This design was run with modified .lib files in place of the original ASAP7 PDK's. Gate delays, capacitances and power were changed (see the excerpt below), so these are not the results of the original ASAP7. The PDK's .lef, .gds and wire RC files are unchanged.

File: config.mk
export PLATFORM = asap7
export DESIGN_NAME = interp_sequencer
export DESIGN_NICKNAME = d
export VERILOG_FILES = /design/src/rtl/dds_pkg.sv /design/src/rtl/rom_fetch.sv /design/src/rtl/interp_sequencer.sv
export SDC_FILE = /design/constraint.sdc
export NUM_CORES = 1
export LEC_CHECK = 0
export BUFFER_PORTS_ARGS = -buffer_cell BUFx4_ASAP7_75t_R
export CAP_MARGIN = 20
export CORE_AREA = 1 1 14.6 21.6
export CORNER = WC
export DETAILED_ROUTE_END_ITERATION = 12
export DIE_AREA = 0 0 15.6 22.6
export PLACE_DENSITY = 0.78
export SETUP_SLACK_MARGIN = 2.0
export SLEW_MARGIN = 20
export SYNTH_ARGS = -nofsm -noshare
export SYNTH_HDL_FRONTEND = slang
export SYNTH_SLANG_ARGS = --single-unit
export WC_NLDM_LIB_FILES = /design/modified/asap7sc7p5t_AO_RVT_SS_nldm_211120.lib /design/modified/asap7sc7p5t_INVBUF_RVT_SS_nldm_220122.lib /design/modified/asap7sc7p5t_OA_RVT_SS_nldm_211120.lib /design/modified/asap7sc7p5t_SIMPLE_RVT_SS_nldm_211120.lib /design/modified/asap7sc7p5t_SEQ_RVT_SS_nldm_220123.lib
File: constraint.sdc
# times in ps, capacitances in fF
create_clock -name Fg_CLK -period 570 [get_ports Fg_CLK]
set_input_delay 57 -clock Fg_CLK [delete_from_list [all_inputs] [get_ports Fg_CLK]]
set_output_delay 57 -clock Fg_CLK [all_outputs]
set_load 1 [all_outputs]
File: src/rtl/dds_pkg.sv
// Shared constants, state encoding and helpers for the DDS interpolator sequencer.
package dds_pkg;

  localparam int unsigned MODE_MAX = 4;
  localparam int unsigned MODE_W   = 4;
  localparam int unsigned MODE_IW  = $clog2(MODE_MAX + 1);
  localparam int unsigned SEG_W    = $clog2(10 ** MODE_MAX);

  // Segment lengths N = 10^k, indexed by the clamped mode.
  localparam logic [SEG_W-1:0] POW10 [MODE_MAX+1] = '{
    SEG_W'(1), SEG_W'(10), SEG_W'(100), SEG_W'(1000), SEG_W'(10000)
  };

  typedef enum logic [1:0] {
    ST_IDLE,
    ST_PRIME0,
    ST_PRIME1,
    ST_RUN
  } seq_state_e;

  function automatic logic [MODE_W-1:0] clamp_mode(input logic [MODE_W-1:0] m);
    return (m > MODE_W'(MODE_MAX)) ? MODE_W'(MODE_MAX) : m;
  endfunction

endpackage

File: src/rtl/rom_fetch.sv
// Single-outstanding ROM request engine: rom_req rises with a stable address
// and holds until rom_valid; a new request may start on the completing edge.
module rom_fetch #(
  parameter int unsigned ADDR_W = 10,
  parameter int unsigned DATA_W = 32
) (
  input  logic              i_clk,
  input  logic              i_rst_n,
  input  logic              i_start,
  input  logic [ADDR_W-1:0] i_addr,
  input  logic              i_rom_valid,
  input  logic [DATA_W-1:0] i_rom_data,
  output logic              o_rom_req,
  output logic [ADDR_W-1:0] o_rom_addr,
  output logic              o_done_c,
  output logic [DATA_W-1:0] o_data_c
);

  logic              r_req;
  logic [ADDR_W-1:0] r_addr;
  logic              w_done;

  // Valid without an outstanding request is ignored.
  assign w_done     = r_req & i_rom_valid;
  assign o_done_c   = w_done;
  assign o_data_c   = i_rom_data;
  assign o_rom_req  = r_req;
  assign o_rom_addr = r_addr;

  always_ff @(posedge i_clk or negedge i_rst_n) begin
    if (!i_rst_n) begin
      r_req  <= 1'b0;
      r_addr <= '0;
    end else if (i_start) begin
      r_req  <= 1'b1;
      r_addr <= i_addr;
    end else if (w_done) begin
      r_req  <= 1'b0;
    end
  end

endmodule

File: src/rtl/interp_sequencer.sv
// Walks the sample ROM with a programmable step and hands the interpolator one
// (start, end) sample pair per segment of 10^Mode clocks with a load strobe.
module interp_sequencer
  import dds_pkg::*;
#(
  parameter int unsigned ADDR_W = 10,
  parameter int unsigned DATA_W = 32
) (
  input  logic              Fg_CLK,
  input  logic              RESETn,
  input  logic              Run,
  input  logic [3:0]        Mode,
  input  logic [ADDR_W-1:0] Step,
  output logic              rom_req,
  output logic [ADDR_W-1:0] rom_addr,
  input  logic              rom_valid,
  input  logic [DATA_W-1:0] rom_data,
  output logic [DATA_W-1:0] out2,
  output logic [DATA_W-1:0] out1,
  output logic [3:0]        ModeOut,
  output logic              Enable,
  output logic              Busy,
  output logic              Underrun
);

  seq_state_e        r_state;
  logic [ADDR_W-1:0] r_addr;
  logic [DATA_W-1:0] r_sa;
  logic [DATA_W-1:0] r_sb;
  logic              r_sb_vld;
  logic [SEG_W-1:0]  r_seg;
  logic [SEG_W-1:0]  r_seg_last;
  logic [3:0]        r_mode;
  logic [DATA_W-1:0] r_out1;
  logic [DATA_W-1:0] r_out2;
  logic              r_enable;
  logic              r_busy;
  logic              r_underrun;
  logic              r_stop;
  logic              r_run_d;

  logic              w_start;
  logic [ADDR_W-1:0] w_fetch_addr;
  logic              w_done;
  logic [DATA_W-1:0] w_data;
  logic [ADDR_W-1:0] w_addr_adv;
  logic              w_ready;
  logic [DATA_W-1:0] w_sb_next;
  logic              w_seg_end;
  logic              w_stop;
  logic              w_bnd;
  logic [3:0]        w_mode_c;
  logic [SEG_W-1:0]  w_seg_len_m1;

  rom_fetch #(
    .ADDR_W(ADDR_W),
    .DATA_W(DATA_W)
  ) u_fetch (
    .i_clk      (Fg_CLK),
    .i_rst_n    (RESETn),
    .i_start    (w_start),
    .i_addr     (w_fetch_addr),
    .i_rom_valid(rom_valid),
    .i_rom_data (rom_data),
    .o_rom_req  (rom_req),
    .o_rom_addr (rom_addr),
    .o_done_c   (w_done),
    .o_data_c   (w_data)
  );

  assign w_addr_adv   = r_addr + Step;
  assign w_ready      = r_sb_vld | w_done;
  // Next sample may arrive on the very boundary cycle, so bypass the shadow.
  assign w_sb_next    = r_sb_vld ? r_sb : w_data;
  assign w_seg_end    = (r_seg == r_seg_last);
  assign w_stop       = r_stop | ~Run;
  assign w_mode_c     = clamp_mode(Mode);
  assign w_seg_len_m1 = POW10[MODE_IW'(w_mode_c)] - SEG_W'(1);
  assign w_bnd        = ((r_state == ST_PRIME1) && w_done) ||
                        ((r_state == ST_RUN) && w_seg_end && w_ready && !w_stop);

  // Fetch launch: first sample, second sample, then one prefetch per boundary.
  always_comb begin
    w_start      = 1'b0;
    w_fetch_addr = '0;
    if (w_bnd) begin
      w_start      = 1'b1;
      w_fetch_addr = w_addr_adv + Step;
    end else if ((r_state == ST_IDLE) && Run) begin
      w_start      = 1'b1;
      w_fetch_addr = '0;
    end else if ((r_state == ST_PRIME0) && w_done) begin
      w_start      = 1'b1;
      w_fetch_addr = w_addr_adv;
    end
  end

  always_ff @(posedge Fg_CLK or negedge RESETn) begin
    if (!RESETn) begin
      r_state    <= ST_IDLE;
      r_addr     <= '0;
      r_sa       <= '0;
      r_sb       <= '0;
      r_sb_vld   <= 1'b0;
      r_seg      <= '0;
      r_seg_last <= '0;
      r_mode     <= '0;
      r_out1     <= '0;
      r_out2     <= '0;
      r_enable   <= 1'b0;
      r_busy     <= 1'b0;
      r_underrun <= 1'b0;
      r_stop     <= 1'b0;
      r_run_d    <= 1'b0;
    end else begin
      r_run_d  <= Run;
      r_enable <= 1'b0;
      if (Run && !r_run_d) r_underrun <= 1'b0;

      if (w_bnd) begin
        r_out2     <= r_sa;
        r_out1     <= w_sb_next;
        r_mode     <= w_mode_c;
        r_seg_last <= w_seg_len_m1;
        r_seg      <= '0;
        r_enable   <= 1'b1;
        r_sa       <= w_sb_next;
        r_sb_vld   <= 1'b0;
        r_addr     <= w_addr_adv;
        r_state    <= ST_RUN;
        r_busy     <= 1'b1;
      end else if ((r_state == ST_RUN) && w_done) begin
        r_sb     <= w_data;
        r_sb_vld <= 1'b1;
      end

      unique case (r_state)
        ST_IDLE: begin
          r_addr <= '0;
          if (Run) begin
            r_state <= ST_PRIME0;
            r_busy  <= 1'b1;
            r_stop  <= 1'b0;
          end
        end
        ST_PRIME0: begin
          if (w_done) begin
            r_sa    <= w_data;
            r_state <= ST_PRIME1;
          end
        end
        ST_PRIME1: ;
        ST_RUN: begin
          if (!Run) r_stop <= 1'b1;
          // Stopping still drains the outstanding prefetch so IDLE never holds a request.
          if (w_seg_end) begin
            if (w_ready && w_stop) begin
              r_state  <= ST_IDLE;
              r_busy   <= 1'b0;
              r_sb_vld <= 1'b0;
              r_stop   <= 1'b0;
            end else if (!w_ready && !w_stop) begin
              r_underrun <= 1'b1;
            end
          end else begin
            r_seg <= r_seg + SEG_W'(1);
          end
        end
      endcase
    end
  end

  assign out1     = r_out1;
  assign out2     = r_out2;
  assign ModeOut  = r_mode;
  assign Enable   = r_enable;
  assign Busy     = r_busy;
  assign Underrun = r_underrun;

endmodule

File: asap7_excerpts/config.mk
# Excerpt of asap7/config.mk
# A value set with ?= is a default, which the design's own settings replace.
export DONT_USE_CELLS          = *x1p*_ASAP7* *xp*_ASAP7*
export DONT_USE_CELLS          += SDF* ICG*
export IO_PLACER_H             ?= M4
export IO_PLACER_V             ?= M5
export MIN_ROUTING_LAYER       ?= M2
export MIN_CLK_ROUTING_LAYER   ?= M4
export MAX_ROUTING_LAYER       ?= M7
File: asap7_excerpts/tech.lef
# Excerpt of asap7/lef/asap7_tech_1x_201209.lef
LAYER M2
  TYPE ROUTING ;
  DIRECTION HORIZONTAL ;
  WIDTH 0.018 ;
  PITCH 0.045 0.036 ;
END M2
LAYER M3
  TYPE ROUTING ;
  DIRECTION VERTICAL ;
  PITCH 0.036 ;
  WIDTH 0.018 ;
END M3
LAYER M4
  TYPE ROUTING ;
  DIRECTION HORIZONTAL ;
  PITCH 0.048 ;
  WIDTH 0.024 ;
END M4
LAYER M5
  TYPE ROUTING ;
  DIRECTION VERTICAL ;
  PITCH 0.048 ;
  WIDTH 0.024 ;
END M5
LAYER M6
  TYPE ROUTING ;
  DIRECTION HORIZONTAL ;
  PITCH 0.064 ;
  WIDTH 0.032 ;
END M6
LAYER M7
  TYPE ROUTING ;
  DIRECTION VERTICAL ;
  PITCH 0.064 ;
  WIDTH 0.032 ;
  TYPE ROUTING ;
  DIRECTION VERTICAL ;
END M7
# Excerpt of asap7/lef/asap7sc7p5t_28_R_1x_220121a.lef
SITE asap7sc7p5t
  CLASS CORE ;
  SIZE 0.054 BY 0.270 ;
END asap7sc7p5t
File: asap7_excerpts/setRC.tcl
# Excerpt of asap7/setRC.tcl
# kohm/um and fF/um, for estimates until the routed wires are extracted.
set_layer_rc -layer M2 -resistance 4.62311E-02 -capacitance 1.84542E-01
set_layer_rc -layer M3 -resistance 3.63251E-02 -capacitance 1.53955E-01
set_layer_rc -layer M4 -resistance 2.03083E-02 -capacitance 1.89434E-01
set_layer_rc -layer M5 -resistance 1.93005E-02 -capacitance 1.71593E-01
set_layer_rc -layer M6 -resistance 1.18619E-02 -capacitance 1.76146E-01
set_layer_rc -layer M7 -resistance 1.25311E-02 -capacitance 1.47030E-01
set_wire_rc -signal -resistance 3.23151E-02 -capacitance 1.73323E-01
set_wire_rc -clock -resistance 5.13971E-02 -capacitance 1.44549E-01
File: asap7_excerpts/modified/cells.lib
/* modified .lib (not the original values) */
/* Excerpt of the modified library that the flow read. Cells: for some kinds of gate, the type with
   the most total area after synthesis of the first run. It also covers part of the worst setup path
   after synthesis of the first run. Delay tables are given for some arcs of that path, cut to the
   rows and columns near its slews and loads. Of an arc's conditions, only those that set its delay
   on the path are kept. The other tables are samples, cut to their first index points. Units and
   nominal conditions, the same in each file, are given once. Other cells, attributes and tables are
   omitted. */
/* /design/modified/asap7sc7p5t_AO_RVT_SS_nldm_211120.lib (modified) */
library (asap7sc7p5t_AO_RVT_SS_nldm_211120) {
  delay_model : table_lookup;
  capacitive_load_unit (1,ff);
  leakage_power_unit : "1pW";
  time_unit : "1ps";
  voltage_unit : "1V";
  nom_voltage : 0.63;
  lu_table_template (delay_template_7x7_x1) {
    variable_1 : input_net_transition;
    variable_2 : total_output_net_capacitance;
  }
  cell (AO21x1_ASAP7_75t_R) {
    area : 0.08748;
    leakage_power () {
      value : 3175.18;
    }
    pin (Y) {
      direction : output;
      function : "(A1 * A2) + (B)";
      timing () {
        related_pin : "A1";
        timing_sense : positive_unate;
        timing_type : combinational;
        cell_rise (delay_template_7x7_x1) {
          index_1 ("5, 10, 20");
          index_2 ("0.72, 1.44");
          values ( \
            "14.7182, 17.8502", \
            "15.4714, 18.6052", \
            "16.9282, 20.0415" \
          );
        }
      }
    }
    pin (A1) {
      direction : input;
      capacitance : 0.391025;
    }
    pin (A2) {
      direction : input;
      capacitance : 0.401472;
    }
    pin (B) {
      direction : input;
      capacitance : 0.402147;
    }
  }
}
/* /design/modified/asap7sc7p5t_INVBUF_RVT_SS_nldm_220122.lib (modified) */
library (asap7sc7p5t_INVBUF_RVT_SS_nldm_211120) {
  lu_table_template (delay_template_7x7_x1) {
    variable_1 : input_net_transition;
    variable_2 : total_output_net_capacitance;
  }
  power_lut_template (power_template_7x7_x1) {
    variable_1 : input_transition_time;
    variable_2 : total_output_net_capacitance;
  }
  cell (BUFx2_ASAP7_75t_R) {
    area : 0.0729;
    leakage_power () {
      value : 3262.61;
    }
    pin (Y) {
      direction : output;
      function : "A";
      timing () {
        related_pin : "A";
        timing_sense : positive_unate;
        timing_type : combinational;
        cell_rise (delay_template_7x7_x1) {
          index_1 ("5, 10, 20");
          index_2 ("1.44, 2.88, 5.76");
          values ( \
            "21.4782, 26.1402, 34.6416", \
            "23.1477, 27.8305, 36.2444", \
            "26.3094, 30.95, 39.4591" \
          );
        }
      }
      internal_power () {
        related_pin : "A";
        rise_power (power_template_7x7_x1) {
          index_1 ("5, 10");
          index_2 ("1.44, 2.88");
          values ( \
            "0.179384, 0.187554", \
            "0.176904, 0.1848" \
          );
        }
      }
    }
    pin (A) {
      direction : input;
      capacitance : 0.481175;
    }
  }
  cell (INVx1_ASAP7_75t_R) {
    area : 0.04374;
    leakage_power () {
      value : 792.017;
    }
    pin (Y) {
      direction : output;
      function : "!A";
      timing () {
        related_pin : "A";
        timing_sense : negative_unate;
        timing_type : combinational;
        cell_rise (delay_template_7x7_x1) {
          index_1 ("5, 10, 20");
          index_2 ("0.72, 1.44, 2.88");
          values ( \
            "8.2469, 12.1373, 19.8193", \
            "9.71556, 13.6328, 21.3236", \
            "12.6243, 16.6239, 24.3319" \
          );
        }
      }
    }
    pin (A) {
      direction : input;
      capacitance : 0.654006;
    }
  }
}
/* /design/modified/asap7sc7p5t_OA_RVT_SS_nldm_211120.lib (modified) */
library (asap7sc7p5t_OA_RVT_SS_nldm_211120) {
  lu_table_template (delay_template_7x7_x1) {
    variable_1 : input_net_transition;
    variable_2 : total_output_net_capacitance;
  }
  cell (OAI21x1_ASAP7_75t_R) {
    area : 0.11664;
    pin (Y) {
      direction : output;
      function : "(!A1 * !A2) + (!B)";
      timing () {
        related_pin : "A2";
        timing_sense : negative_unate;
        timing_type : combinational;
        cell_rise (delay_template_7x7_x1) {
          index_1 ("20, 40");
          index_2 ("0.72, 1.44");
          values ( \
            "18.1565, 22.6158", \
            "22.0954, 27.1383" \
          );
        }
      }
    }
    pin (A1) {
      direction : input;
      capacitance : 0.822592;
    }
    pin (A2) {
      direction : input;
      capacitance : 0.699494;
    }
    pin (B) {
      direction : input;
      capacitance : 0.934048;
    }
  }
  cell (OAI22x1_ASAP7_75t_R) {
    area : 0.1458;
    leakage_power () {
      value : 2770.5;
    }
    pin (Y) {
      direction : output;
      function : "(!A1 * !A2) + (!B1 * !B2)";
    }
    pin (A1) {
      direction : input;
      capacitance : 0.789098;
    }
    pin (A2) {
      direction : input;
      capacitance : 0.899832;
    }
    pin (B1) {
      direction : input;
      capacitance : 0.720139;
    }
    pin (B2) {
      direction : input;
      capacitance : 0.830776;
    }
  }
}
/* /design/modified/asap7sc7p5t_SIMPLE_RVT_SS_nldm_211120.lib (modified) */
library (asap7sc7p5t_SIMPLE_RVT_SS_nldm_211120) {
  lu_table_template (delay_template_7x7_x1) {
    variable_1 : input_net_transition;
    variable_2 : total_output_net_capacitance;
  }
  power_lut_template (power_template_7x7_x1) {
    variable_1 : input_transition_time;
    variable_2 : total_output_net_capacitance;
  }
  cell (AND3x1_ASAP7_75t_R) {
    area : 0.08748;
    leakage_power () {
      value : 1824.44;
    }
    pin (Y) {
      direction : output;
      function : "(A * B * C)";
    }
    pin (A) {
      direction : input;
      capacitance : 0.609021;
    }
    pin (B) {
      direction : input;
      capacitance : 0.567358;
    }
    pin (C) {
      direction : input;
      capacitance : 0.566481;
    }
  }
  cell (AND3x2_ASAP7_75t_R) {
    area : 0.10206;
    pin (Y) {
      direction : output;
      function : "(A * B * C)";
      timing () {
        related_pin : "C";
        timing_sense : positive_unate;
        timing_type : combinational;
        cell_rise (delay_template_7x7_x1) {
          index_1 ("10, 20, 40, 80");
          index_2 ("1.44, 2.88, 5.76");
          values ( \
            "45.2585, 52.2818, 64.0221", \
            "47.4545, 54.4989, 66.2243", \
            "51.5706, 58.4566, 70.172", \
            "58.8069, 65.936, 77.7881" \
          );
        }
      }
    }
    pin (A) {
      direction : input;
      capacitance : 0.608355;
    }
    pin (B) {
      direction : input;
      capacitance : 0.565525;
    }
    pin (C) {
      direction : input;
      capacitance : 0.601866;
    }
  }
  cell (AND4x1_ASAP7_75t_R) {
    area : 0.10206;
    pin (Y) {
      direction : output;
      function : "(A * B * C * D)";
      timing () {
        related_pin : "A";
        timing_sense : positive_unate;
        timing_type : combinational;
        cell_fall (delay_template_7x7_x1) {
          index_1 ("5, 10, 20, 40");
          index_2 ("0.72, 1.44");
          values ( \
            "21.9035, 26.1254", \
            "23.7554, 27.9886", \
            "27.5437, 31.784", \
            "34.0213, 38.332" \
          );
        }
      }
    }
    pin (A) {
      direction : input;
      capacitance : 0.613898;
    }
    pin (B) {
      direction : input;
      capacitance : 0.567145;
    }
    pin (C) {
      direction : input;
      capacitance : 0.563113;
    }
    pin (D) {
      direction : input;
      capacitance : 0.584394;
    }
  }
  cell (FAx1_ASAP7_75t_R) {
    area : 0.20412;
    leakage_power () {
      value : 3362.66;
    }
    pin (CON) {
      direction : output;
      function : "(!A * !B) + (!A * !CI) + (!B * !CI)";
      timing () {
        related_pin : "A";
        timing_sense : negative_unate;
        timing_type : combinational;
        cell_rise (delay_template_7x7_x1) {
          index_1 ("5, 10");
          index_2 ("0.72, 1.44, 2.88");
          values ( \
            "33.3777, 44.0556, 65.2319", \
            "35.3274, 46.0379, 67.265" \
          );
        }
      }
    }
    pin (SN) {
      direction : output;
      function : "(A * B * !CI) + (A * !B * CI) + (!A * B * CI) + (!A * !B * !CI)";
    }
    pin (A) {
      direction : input;
      capacitance : 1.46284;
    }
    pin (B) {
      direction : input;
      capacitance : 1.6006;
    }
    pin (CI) {
      direction : input;
      capacitance : 1.21461;
    }
  }
  cell (NAND2x1_ASAP7_75t_R) {
    area : 0.08748;
    leakage_power () {
      value : 1631.84;
    }
    pin (Y) {
      direction : output;
      function : "(!A) + (!B)";
      timing () {
        related_pin : "A";
        timing_sense : negative_unate;
        timing_type : combinational;
        cell_rise (delay_template_7x7_x1) {
          index_1 ("5, 10, 20");
          index_2 ("0.72, 1.44");
          values ( \
            "10.1145, 13.3216", \
            "11.2254, 14.4601", \
            "13.6159, 16.8309" \
          );
        }
      }
      internal_power () {
        related_pin : "B";
        rise_power (power_template_7x7_x1) {
          index_1 ("5, 10");
          index_2 ("0.72, 1.44, 2.88");
          values ( \
            "0.227606, 0.234725, 0.239904", \
            "0.218258, 0.227172, 0.233346" \
          );
        }
      }
    }
    pin (A) {
      direction : input;
      capacitance : 0.878654;
    }
    pin (B) {
      direction : input;
      capacitance : 0.878222;
    }
  }
  cell (NOR2x1_ASAP7_75t_R) {
    area : 0.08748;
    leakage_power () {
      value : 1704.19;
    }
    pin (Y) {
      direction : output;
      function : "(!A * !B)";
      timing () {
        related_pin : "A";
        timing_sense : negative_unate;
        timing_type : combinational;
        cell_rise (delay_template_7x7_x1) {
          index_1 ("5, 10");
          index_2 ("0.72, 1.44, 2.88");
          values ( \
            "15.897, 21.1981, 31.6846", \
            "17.7576, 23.098, 33.6276" \
          );
        }
      }
    }
    pin (A) {
      direction : input;
      capacitance : 0.987215;
    }
    pin (B) {
      direction : input;
      capacitance : 1.00344;
    }
  }
  cell (OR3x1_ASAP7_75t_R) {
    area : 0.08748;
    leakage_power () {
      value : 2535.67;
    }
    pin (Y) {
      direction : output;
      function : "(A) + (B) + (C)";
      timing () {
        related_pin : "C";
        timing_sense : positive_unate;
        timing_type : combinational;
        cell_fall (delay_template_7x7_x1) {
          index_1 ("20, 40, 80");
          index_2 ("1.44, 2.88, 5.76");
          values ( \
            "48.184, 56.5805, 70.9776", \
            "51.5926, 59.9604, 74.3929", \
            "57.2803, 65.8516, 80.4235" \
          );
        }
      }
    }
    pin (A) {
      direction : input;
      capacitance : 0.516228;
    }
    pin (B) {
      direction : input;
      capacitance : 0.480249;
    }
    pin (C) {
      direction : input;
      capacitance : 0.480739;
    }
  }
  cell (TIEHIx1_ASAP7_75t_R) {
    area : 0.04374;
    leakage_power () {
      value : 1.26394;
    }
    pin (H) {
      direction : output;
      function : "1";
    }
  }
  cell (XNOR2x2_ASAP7_75t_R) {
    area : 0.16038;
    leakage_power () {
      value : 5739.93;
    }
    pin (Y) {
      direction : output;
      function : "(A * B) + (!A * !B)";
      timing () {
        related_pin : "B";
        timing_sense : negative_unate;
        timing_type : combinational;
        when : "!A";
        cell_fall (delay_template_7x7_x1) {
          index_1 ("40, 80");
          index_2 ("1.44, 2.88, 5.76");
          values ( \
            "44.1831, 48.2203, 54.7259", \
            "49.747, 53.7608, 60.2651" \
          );
        }
      }
    }
    pin (A) {
      direction : input;
      capacitance : 0.947301;
    }
    pin (B) {
      direction : input;
      capacitance : 0.901731;
    }
  }
}
/* /design/modified/asap7sc7p5t_SEQ_RVT_SS_nldm_220123.lib (modified) */
library (asap7sc7p5t_SEQ_RVT_SS_nldm_220123) {
  lu_table_template (delay_template_7x7) {
    variable_1 : input_net_transition;
    variable_2 : total_output_net_capacitance;
  }
  power_lut_template (passive_power_template_7x1) {
    variable_1 : input_transition_time;
  }
  cell (DFFASRHQNx1_ASAP7_75t_R) {
    area : 0.37908;
    leakage_power () {
      value : 4484.92;
    }
    pin (QN) {
      direction : output;
      function : "IQN";
      timing () {
        related_pin : "CLK";
        timing_sense : non_unate;
        timing_type : rising_edge;
        cell_rise (delay_template_7x7) {
          index_1 ("5, 10");
          index_2 ("1.44, 2.88, 5.76");
          values ( \
            "65.1627, 75.679, 93.0844", \
            "66.6109, 77.1242, 94.529" \
          );
        }
      }
    }
    pin (CLK) {
      direction : input;
      capacitance : 0.425302;
      internal_power () {
        when : "(!D * !RESETN * !SETN * !QN)";
        rise_power (passive_power_template_7x1) {
          index_1 ("5, 10");
          values ( \
            "0.229249, 0.227552" \
          );
        }
      }
    }
    pin (D) {
      direction : input;
      capacitance : 0.517255;
    }
    pin (RESETN) {
      direction : input;
      capacitance : 0.689944;
    }
    pin (SETN) {
      direction : input;
      capacitance : 1.00588;
    }
    ff (IQN,IQNN) {
      clear : "!SETN";
      clocked_on : "CLK";
      next_state : "!D";
      preset : "!RESETN";
    }
  }
}
(results with the modified .lib)
# Cells and area after synthesis of the first run, for the excerpt's cell types
# synth_cell_usage
cell	n	area_um2
DFFASRHQNx1	179	67.855
BUFx2	184	13.414
NAND2x1	88	7.698
INVx1	133	5.817
AO21x1	64	5.599
OAI22x1	38	5.540
NOR2x1	49	4.287
XNOR2x2	20	3.208
AND3x1	25	2.187
OR3x1	20	1.750
OAI21x1	11	1.283
AND4x1	6	0.612
FAx1	3	0.612
AND3x2	1	0.102
TIEHIx1	1	0.044
other types (23)	227	27.206
total	1049	147.214

# Cell delays on the worst setup path before layout of the first run
# No wires, ideal clock.
# synth_path_start
path_kind	reg2reg
launch_clock_arrival_ps	0.0
# synth_arcs
cell	pins	edge_in_out	input_slew_ps	load_fF	arc_delay_ps	t_out_ps
DFFASRHQNx1	CLK to QN	rise to rise	0.0	3.77	79.6	79.6
XNOR2x2	B to Y	rise to fall	57.9	0.61	44.4	124.0
AND4x1	A to Y	fall to fall	11.0	0.57	23.2	147.2
AND4x2	D to Y	fall to fall	12.2	2.65	35.6	182.8
OR5x1	E to Y	fall to fall	21.0	3.70	90.5	273.3
OR5x1	E to Y	fall to fall	52.8	2.69	88.6	361.9
OR3x1	C to Y	fall to fall	43.8	1.90	54.8	416.7
OR3x1	C to Y	fall to fall	29.0	2.81	57.7	474.4
OR3x1	C to Y	fall to fall	36.8	2.94	59.7	534.1
OAI21x1	A2 to Y	fall to rise	38.1	0.60	20.9	555.0
AND3x2	C to Y	rise to rise	28.6	0.52	44.8	599.8
# synth_path_end
arrival_ps	599.8
required_time_ps	542.5
path_slack_ps	-57.3

(results with the modified .lib)
==> flow_summary.toml, run 1 <==
[worst_hold_path]
hp-class = "input pin to flip-flop"
min_from = "rom_valid"

[cells_and_area]
fillerInstances = 1444
area_delta_synth_final_pct = 19.4
final_area_um2 = 176
fin_util = 0.632
final_nets = 1379
antenna_cells = 0
layout-drive-gt1-share = 0.333

[logic_synthesis]
synth_area_um2 = 147
synth.ff_latch_count = 179
synth.avg_cell_area_um2 = 0.140
ys_types = 38
synthCells = 1049
yosysSeqAreaShare = 0.461
ys_warn_count = 1

[floorplan]
core_um2 = 278
num_rows = 76
start_util = 0.529
die-area_um2 = 353
ioPinCount = 132
die_h_um = 22.6
die_w_um = 15.6

[timing]
worst_slew_pin_slew_ps = 166
clock.fmax_mhz = 1710
maxSlewHeadroom = 0.482
period_share = 1.02
final.setup.tns_ps = -17.1
final-setup-viol-count = 2
min_period_ps = 584
setup_slack_ps = -13.7
hold_violations = 0
drv_slew = 0
rsz0062_at_grt = "yes"
holdWs_ps = 12.5
fin_worst_skew_ps = 7.37

[detailed_routing]
dr.pass1.iters = 4
viasPerCell = 6.66
vias = 9930
wire_per_inst_um = 1.90
finalWirelength_um = 2840
detail-route-antenna-nets = 0
drt_iter0_markers = 230
drc_errors = 0

[global_routing]
overflow = 0
grt_pass1_wl_um = 4640
track_usage = 0.101
grt_start_max_net_pins = 63
first_global_vias = 9536

[cts]
cts-buffers-inserted = 17
clkTransAtPathRegs_ps = 22
clock_latency_ps = 108
htree_levels = 4
clock_path_buffers = 2
cts.sinks = 179
cts_tree = "done"
root_buffer = "BUFx4"

[power_and_ir_drop]
p_leak_nw = 3040
ir_drop_v = 0.00170
powerDensity_mw_per_mm2 = 3440
power_mw = 0.604

[placement]
gp_congestion = 0.541
postPlaceCellArea_um2 = 164
port_buffers = 130
dp_hpwl_um = 1970

[outcome]
failed_checks = "setup timing"
status = "finished with violations"

[job]
maxCapViolCount = 0

[worst_setup_path]
reg2reg_from = "r_addr[0]"
worst-setup-path-type = "flip-flop to flip-flop"
worstSetupEndpointType = "flip-flop"
critPathArrivalTime_ps = 682
cp-startpoint = "r_addr[0]"
cp_data_required_time_ps = 668
critPathMaxFanout = 2
critPathLaunchType = "flip-flop"
## worst paths after layout
path,end,slack [ps],cells past startpoint
max,u_fetch.o_rom_addr[9],-14,14
min,u_fetch.o_rom_req,13,4
min reg2reg,out1[26],58,1
max in group asynchronous,u_fetch.o_rom_addr[2],438,5
max reg2reg,u_fetch.o_rom_addr[9],-14,14
min in group asynchronous,r_sa[13],14,4
## worst max-delay path, stage by stage (launching register included)
cell and delay, ps:
DFFASRHQNx1 79, INVx2 17, NAND2x1 13, FAx1 95, AO32x1 40, INVx2 12, FAx1 35, AND2x2 44
OA21x2 35, OA31x2 36, AO21x1 21, OA222x2 46, OA211x2 46, AO21x1 21, OA31x2 33
## per-stage QoR
step | setup WS (ps) | std cells
after floorplan | -43.6 | 1227
after global placement | -13.2 | 1373
after detailed placement | -24.8 | 1373
after CTS | -14.7 | 1482
after global routing | -32.7 | 1491
final | -13.7 | 1491
## cells by family after synthesis
group | share of synthesized area
and+or+nand+nor | 0.133
AOI/OAI and AO/OA | 0.244
adders and majority gates | 0.00683
buffers and inverters | 0.131
other | 0.000594
xor gates and xnor gates | 0.0240
DFF | 0.461
## power by group
part	total [mW]	switching [mW]	leakage, nW	internal (mW)
sequential	0.255	0.00687	521	0.248
clock	0.269	0.107	161	0.161
combinational	0.0799	0.0334	2360	0.0441
total	0.604	0.147	3040	0.454
## registers in the layout, summed over array words and instances (netlist names), 2 cells and up
signal,cells
r_sa,32
r_state,2
r_addr,10
r_seg_last,7
out2,32
out1,32
u_fetch.o_rom_addr,10
r_sb,32
r_seg,14
## Yosys cell counts
| cell | n | area, µm² |
|---|---|---|
| BUFx2 | 184 | 13.4 |
| DFFASRHQNx1 | 179 | 67.9 |
| INVx1 | 133 | 5.82 |
| NAND2x1 | 88 | 7.70 |
| AO21x1 | 64 | 5.60 |
| OA21x2 | 50 | 5.10 |
| NOR2x1 | 49 | 4.29 |
| OA211x2 | 43 | 5.02 |
| OAI22x1 | 38 | 5.54 |
| AO22x1 | 36 | 4.72 |
| AOI21x1 | 36 | 4.20 |
| AND3x1 | 25 | 2.19 |
| OR3x1 | 20 | 1.75 |
| XNOR2x2 | 20 | 3.21 |
| AND2x2 | 16 | 1.40 |
| OAI21x1 | 11 | 1.28 |
| AO221x1 | 8 | 1.17 |
| AND4x1 | 6 | 0.612 |
| OR4x1 | 5 | 0.510 |
| AOI211x1 | 4 | 0.700 |
| AO32x1 | 3 | 0.350 |
| AOI22x1 | 3 | 0.437 |
| FAx1 | 3 | 0.612 |
| MAJx2 | 3 | 0.394 |
| OR5x1 | 3 | 0.350 |
| AO211x2 | 2 | 0.467 |
| AO222x2 | 2 | 0.350 |
| NAND3x1 | 2 | 0.321 |
| OA222x2 | 2 | 0.350 |
| OA31x2 | 2 | 0.437 |
| XOR2x2 | 2 | 0.321 |
| AND3x2 | 1 | 0.102 |
| AND4x2 | 1 | 0.117 |
| AOI221x1 | 1 | 0.204 |
| NOR3x1 | 1 | 0.160 |
| OR2x2 | 1 | 0.0875 |
| TIEHIx1 | 1 | 0.0437 |
| TIELOx1 | 1 | 0.0437 |
## what timing repair did
action | CTS | global route
hold buffers | 75 | 7
pin swaps | 6 | 2
cloned | 0 | 0
setup endpoints to repair | 2 | 5
setup buffers | 2 | 2
hold endpoints to repair | 139 | 8
## cell usage in the layout (no fill, tap or decap), drive strengths merged, types with 4 or more instances in the layout
cell         n
NAND2       88
OA211       43
OR3         20
OA21        50
AOI21       36
AND4         7
AO221        8
TIEHI      179
AO22        36
OR4          5
AND3        26
OAI22       38
AOI211       4
BUF        285
OAI21       11
AND2        16
AO21        64
DFFASRHQN  179
INV        144
NOR2        49
XNOR2       20
## routing by layer
metal	global-route usage	part of all wire	routed length (µm)
M4	0.0233	0.079	223
M2	0.206	0.33	948
M5	0.0313	0.030	86
M3	0.230	0.56	1580
M7	0	0	0
M6	0	0	0
## final cells by class
| cell class | instances | area [µm²] | area share |
|---|---|---|---|
| multi-input combinational | 551 | 60.1 | 0.342 |
| sequential | 179 | 67.9 | 0.386 |
| clock buffer | 21 | 4.16 | 0.0236 |
| inverter | 133 | 5.88 | 0.0334 |
| timing repair buffer | 264 | 24.6 | 0.140 |
| tap | 152 | 4.43 | 0.0252 |
| clock inverter | 11 | 0.831 | 0.00473 |
| tie | 180 | 7.87 | 0.0448 |
Note: power is estimated with default switching activity, not from simulation.
==> run 2, diff against run 1 <==
--- a/config.mk
+++ b/config.mk
@@ -7,10 +7,10 @@
 export LEC_CHECK = 0
 export BUFFER_PORTS_ARGS = -buffer_cell BUFx4_ASAP7_75t_R
 export CAP_MARGIN = 20
-export CORE_AREA = 1 1 14.6 21.6
+export CORE_AREA = 1 1 17.7 17.9
 export CORNER = WC
 export DETAILED_ROUTE_END_ITERATION = 12
-export DIE_AREA = 0 0 15.6 22.6
+export DIE_AREA = 0 0 18.7 18.9
 export PLACE_DENSITY = 0.78
 export SETUP_SLACK_MARGIN = 2.0
 export SLEW_MARGIN = 20
(results with the modified .lib)
==> run 2 against run 1 <==
The flow finishes with violations (hold timing, setup timing). Worst hold slack worse by 17 ps. Register-to-register slack worse by 4 ps. Non-clock buffer count fell by 8. Via count rose by 1.5%. Critical path depth unchanged. Die area up 0.25%. Routed wire length up 0.14%. Sequential cell count stayed put. Final area shrank 0.85%. First-iteration DRC count decreased by 21%. Worst setup slack got worse by 3.6 ps. Global-route usage shrank 0.34 points. Largest power group unchanged.
==> flow_summary.toml, run 2 (synthesized netlist as in run 1, its figures left out) <==
[cells_and_area]
area_delta_synth_final_pct = 18.3
final_area_um2 = 174
layout-drive-gt1-share = 0.328
final_nets = 1371
layout_common_cells = "DFFASRHQNx1, TIEHIx1, INVx1, BUFx4, NAND2x1"
fin_util = 0.626
antenna_cells = 0

[timing]
setup_slack_ps = -17.3
hold_violations = 2
period_share = 1.03
maxSlewHeadroom = 0.347
rsz0062_at_grt = "yes"
holdWs_ps = -4.35
worst_slew_pin_slew_ps = 209
min_period_ps = 587
fin_worst_skew_ps = 9.43
final-setup-viol-count = 2
drv_slew = 0
clock.fmax_mhz = 1700

[power_and_ir_drop]
p_leak_nw = 3000
powerDensity_mw_per_mm2 = 3550
ir_drop_v = 0.00318

[cts]
clock_path_buffers = 2
clock_latency_ps = 109
root_buffer = "BUFx4"
htree_levels = 4
cts-buffers-inserted = 17
cts.sinks = 179
cts_tree = "done"
clkTransAtPathRegs_ps = 25

[global_routing]
first_global_vias = 9196
grt_pass1_wl_um = 4520
grt_start_max_net_pins = 85
track_usage = 0.0976
overflow = 0

[floorplan]
core_um2 = 278
start_util = 0.529
die-area_um2 = 353
ioPinCount = 132
num_rows = 62
die_h_um = 18.9
die_w_um = 18.7

[worst_setup_path]
worst_path_largest_cell_delay_ps = 92
cp_slowest_cell = "FAx1"
path_cells = "INVx2 > NAND2x1 > FAx1 > AO32x1 > INVx2 > FAx1 > AND2x2 > OA21x2 > OA31x2 > AO21x1 > OA222x2 > OA211x2 > AO21x1 > OA31x2"
critPathLaunchType = "flip-flop"
critPathArrivalTime_ps = 684
critPathMaxFanout = 3
worst-setup-path-type = "flip-flop to flip-flop"
cp_data_required_time_ps = 666
worstSetupEndpointType = "flip-flop"

[job]
maxCapViolCount = 0

[outcome]
status = "finished with violations"
failed_checks = "hold timing, setup timing"

[placement]
postPlaceCellArea_um2 = 163
port_buffers = 130
dp_hpwl_um = 1890
gp_congestion = 0.550

[detailed_routing]
vias = 10100
dr.pass1.iters = 4
drc_errors = 0
drt_iter0_markers = 182
wire_per_inst_um = 1.95
viasPerCell = 6.93
finalWirelength_um = 2840
detail-route-antenna-nets = 0

[worst_hold_path]
hp-class = "input pin to asynchronous set/reset pin"
run 2: what timing repair did:
action | in CTS | in global routing
resized for setup | 1 | 0
hold endpoints to repair | 151 | 56
setup endpoints to repair | 2 | 12
setup buffers | 4 | 4
hold buffers | 44 | 33
pin swaps | 3 | 0
run 2: power breakdown:
group	leakage [nW]	switching (mW)	internal, mW	total (mW)
sequential	521	0.00674	0.248	0.255
clock	173	0.109	0.174	0.283
combinational	2310	0.0333	0.0437	0.0794
total	3000	0.149	0.466	0.618
run 2: layout make-up:
type                            instances  area, µm²
Inverter                              133       5.88
Tap cell                              124       3.62
Fill cell                            1357        104
Clock inverter                         10      0.773
Clock buffer                           21       4.43
Timing Repair Buffer                  256       23.7
Sequential cell                       179       67.9
Multi-Input combinational cell        551       60.1
Tie cell                              180       7.87
run 2: metal layers:
metal | part of all wire | track usage | up-vias | routed length [µm]
M3 | 0.51 | 0.199 | 638 | 1460
M2 | 0.36 | 0.227 | 5610 | 1010
M5 | 0.026 | 0.0258 | 0 | 75
M7 | 0 | 0 | - | 0
M1 | - | - | 3744 | -
M4 | 0.10 | 0.0274 | 83 | 291
M6 | 0 | 0 | 0 | 0
run 2: final timing paths:
path / start / end / slack (ps) / cells past startpoint
hold / removal: RESETn / out2[7] / -4 / 2
hold reg to reg: out1[8] / out1[8] / 59 / 1
setup / recovery: r_addr[0] / u_fetch.o_rom_addr[9] / -17 / 14
max in group asynchronous: RESETn / r_sb[16] / 392 / 3
setup reg to reg: r_addr[0] / u_fetch.o_rom_addr[9] / -17 / 14
min in group Fg_CLK: rom_data[13] / r_sa[13] / 7 / 3
run 2: critical path: cells and delay by family (launching register included):
family	cells	cell delay (ps)
AND/OR/NAND/NOR	2	58
adder cells (fa/ha/maj)	2	126
buffers and inverters	2	31
AO/OA/AOI/OAI	8	277
flip-flops	1	80
run 2: stage by stage:
| stage | setup TNS [ps] | power, mW | instances | hold slack, ps | worst slack [ps] |
|---|---|---|---|---|---|
| after floorplan | -132 | 0.315 | 1227 | 35.0 | -43.6 |
| after global placement | -11.5 | 0.329 | 1338 | 58.2 | -11.5 |
| after detailed placement | -38.5 | 0.330 | 1338 | 58.7 | -25.1 |
| after CTS | -11.5 | 0.616 | 1417 | 0.0328 | -11.5 |
| after global routing | -56.2 | 0.634 | 1454 | -2.89 | -33.9 |
| final | -22.8 | 0.618 | 1454 | -4.35 | -17.3 |
==> run 3, diff against run 2 <==
--- a/config.mk
+++ b/config.mk
@@ -7,11 +7,11 @@
 export LEC_CHECK = 0
 export BUFFER_PORTS_ARGS = -buffer_cell BUFx4_ASAP7_75t_R
 export CAP_MARGIN = 20
-export CORE_AREA = 1 1 17.7 17.9
+export CORE_AREA = 1 1 16.8 17
 export CORNER = WC
 export DETAILED_ROUTE_END_ITERATION = 12
-export DIE_AREA = 0 0 18.7 18.9
-export PLACE_DENSITY = 0.78
+export DIE_AREA = 0 0 17.8 18
+export PLACE_DENSITY = 0.82
 export SETUP_SLACK_MARGIN = 2.0
 export SLEW_MARGIN = 20
 export SYNTH_ARGS = -nofsm -noshare
==> constraint.sdc (replaced) <==
# times in ps, capacitances in fF
create_clock -name Fg_CLK -period 740 [get_ports Fg_CLK]
set_input_delay 74 -clock Fg_CLK [delete_from_list [all_inputs] [get_ports Fg_CLK]]
set_output_delay 74 -clock Fg_CLK [all_outputs]
set_load 1 [all_outputs]
(results with the modified .lib)
==> run 3 against run 2 <==
The flow now finishes without violations. Worst setup slack improved by 91 ps. Combinational power decreased by 28%. Final area decreased by 2.8%. Largest cell class unchanged. Sequential power decreased by 23%. Core utilization increased by 6.0 points. Critical path depth decreased by 4. Global-route usage increased by 0.48 points. Non-clock buffer count decreased by 75. Clock-buffer cell count decreased by 2. Clock skew decreased by 0.85 ps. Highest routed layer unchanged. Total power decreased by 24%. Worst hold slack improved by 6.9 ps.
==> flow_summary.toml, run 3 (synthesized netlist as in run 1, its figures left out) <==
[outcome]
status = "finished clean"

[placement]
port_buffers = 130
gp_congestion = 0.543
dp_hpwl_um = 1840
post-place-ws_ps = 81.8

[worst_setup_path]
ff2ff_path_depth = 10
worstSetupEndpointType = "flip-flop"
critPathArrivalTime_ps = 746
reg2reg_to = "r_seg[13]"
worst-setup-path-type = "flip-flop to flip-flop"
reg2reg_from = "r_seg[2]"
rrSetupSlack_ps = 74
critPathMaxFanout = 6
cp_data_required_time_ps = 820
critPathLaunchType = "flip-flop"

[power_and_ir_drop]
powerDensity_mw_per_mm2 = 2790
p_leak_nw = 2770
ir_drop_v = 0.00153

[global_routing]
track_usage = 0.102
overflow = 0
first_global_vias = 8775
grt_pass1_wl_um = 4360
grt_start_max_net_pins = 77

[timing]
maxSlewHeadroom = 0.365
fin_worst_skew_ps = 8.58
clock.fmax_mhz = 1500
setup_slack_ps = 73.6
drv_slew = 0
rsz0062_at_grt = "no"
final.setup.tns_ps = 0
final-setup-viol-count = 0
hold_violations = 0
min_period_ps = 666
worst_slew_pin_slew_ps = 203
period_share = 0.901

[detailed_routing]
drc_errors = 0
drt_iter0_markers = 293
dr.pass1.iters = 4
detail-route-antenna-nets = 0
finalWirelength_um = 2690
vias = 9813
wire_per_inst_um = 1.96
viasPerCell = 7.15

[cts]
clock_latency_ps = 107
clkTransAtPathRegs_ps = 25
cts_tree = "done"
root_buffer = "BUFx4"
cts-buffers-inserted = 17
cts_resized = 0
cts.sinks = 179
htree_levels = 4
clock_path_buffers = 2

[cells_and_area]
antenna_cells = 0
layout-drive-gt1-share = 0.287
layout_common_cells = "DFFASRHQNx1, TIEHIx1, INVx1"
final_nets = 1296
area_delta_synth_final_pct = 15.0

[floorplan]
die-area_um2 = 320
core_um2 = 247
die_w_um = 17.8
num_rows = 58
start_util = 0.596
ioPinCount = 132
die_h_um = 18

[worst_hold_path]
hp-class = "input pin to asynchronous set/reset pin"

[job]
maxCapViolCount = 0
[run 3: cell count changes in the layout (fill, tap and decap cells not counted), moves of 2 or more]
cell | before | now
BUFx6f | 10 | 4
INVx1 | 130 | 132
CKINVDCx5p33 | 0 | 6
INVx5 | 3 | 1
BUFx2 | 78 | 35
BUFx3 | 40 | 11
INVx4 | 2 | 5
INVx2 | 7 | 0
[run 3: layout make-up]
cell class | count | area, µm²
Inverter | 133 | 5.85
Multi-Input combinational cell | 551 | 60.1
Tie cell | 180 | 7.87
Tap cell | 116 | 3.38
Sequential cell | 179 | 67.9
Fill cell | 1240 | 77.7
Timing Repair Buffer | 181 | 17.8
Clock buffer | 19 | 3.92
Clock inverter | 13 | 2.58
[run 3: power by group]
| part | internal, mW | switching (mW) | leakage (nW) | total, mW |
|---|---|---|---|---|
| combinational | 0.0304 | 0.0246 | 2080 | 0.0570 |
| sequential | 0.191 | 0.00524 | 521 | 0.197 |
| clock | 0.124 | 0.0934 | 166 | 0.218 |
[run 3: worst max-delay path, stage by stage (launching register included)]
cell	delay, ps
DFFASRHQNx1	90
XNOR2x2	46
AND4x1	24
AND4x2	38
OR5x1	96
OR5x1	94
OR3x1	59
OR3x1	60
OR3x1	64
OAI21x1	22
AND3x2	46
[run 3: through the flow]
stage	cell area [µm²]	hold WS (ps)	utilization	std cells	total power [mW]
finish	169	2.60	0.686	1372	0.472
global route	169	4.21	0.686	1372	0.484
CTS	169	5.88	0.684	1370	0.471
detailed placement	160	58.9	0.647	1303	0.253
global placement	160	57.9	0.647	1303	0.252
floorplan	155	52.0	-	1227	0.244
[run 3: worst max path at each step]
stage                     slack, ps          start                     to  cells after the start
final                            74       r_seg[2]              r_seg[13]                     10
after floorplan                 111        Step[0]  u_fetch.o_rom_addr[9]                     14
after detailed placement         82       r_seg[2]              r_seg[13]                     10
after global routing             61  r_seg_last[9]              r_seg[13]                     10
after CTS                        77       r_seg[2]              r_seg[13]                     10
after global placement           92  r_seg_last[9]              r_seg[13]                     10
[run 3: timing repair]
action | in CTS | in global routing
setup endpoints to repair | 0 | 0
setup buffers | 0 | 0
hold endpoints to repair | 112 | 0
hold buffers | 35 | 0
[run 3: metal layers]
layer	share of wire	vias to the layer above	wire length (µm)	track usage
M1	-	3595	-	-
M2	0.35	5453	943	0.244
M3	0.51	685	1380	0.209
M4	0.11	80	306	0.0282
M5	0.023	0	61	0.0221
M6	0	0	0	0
M7	0	-	0	0
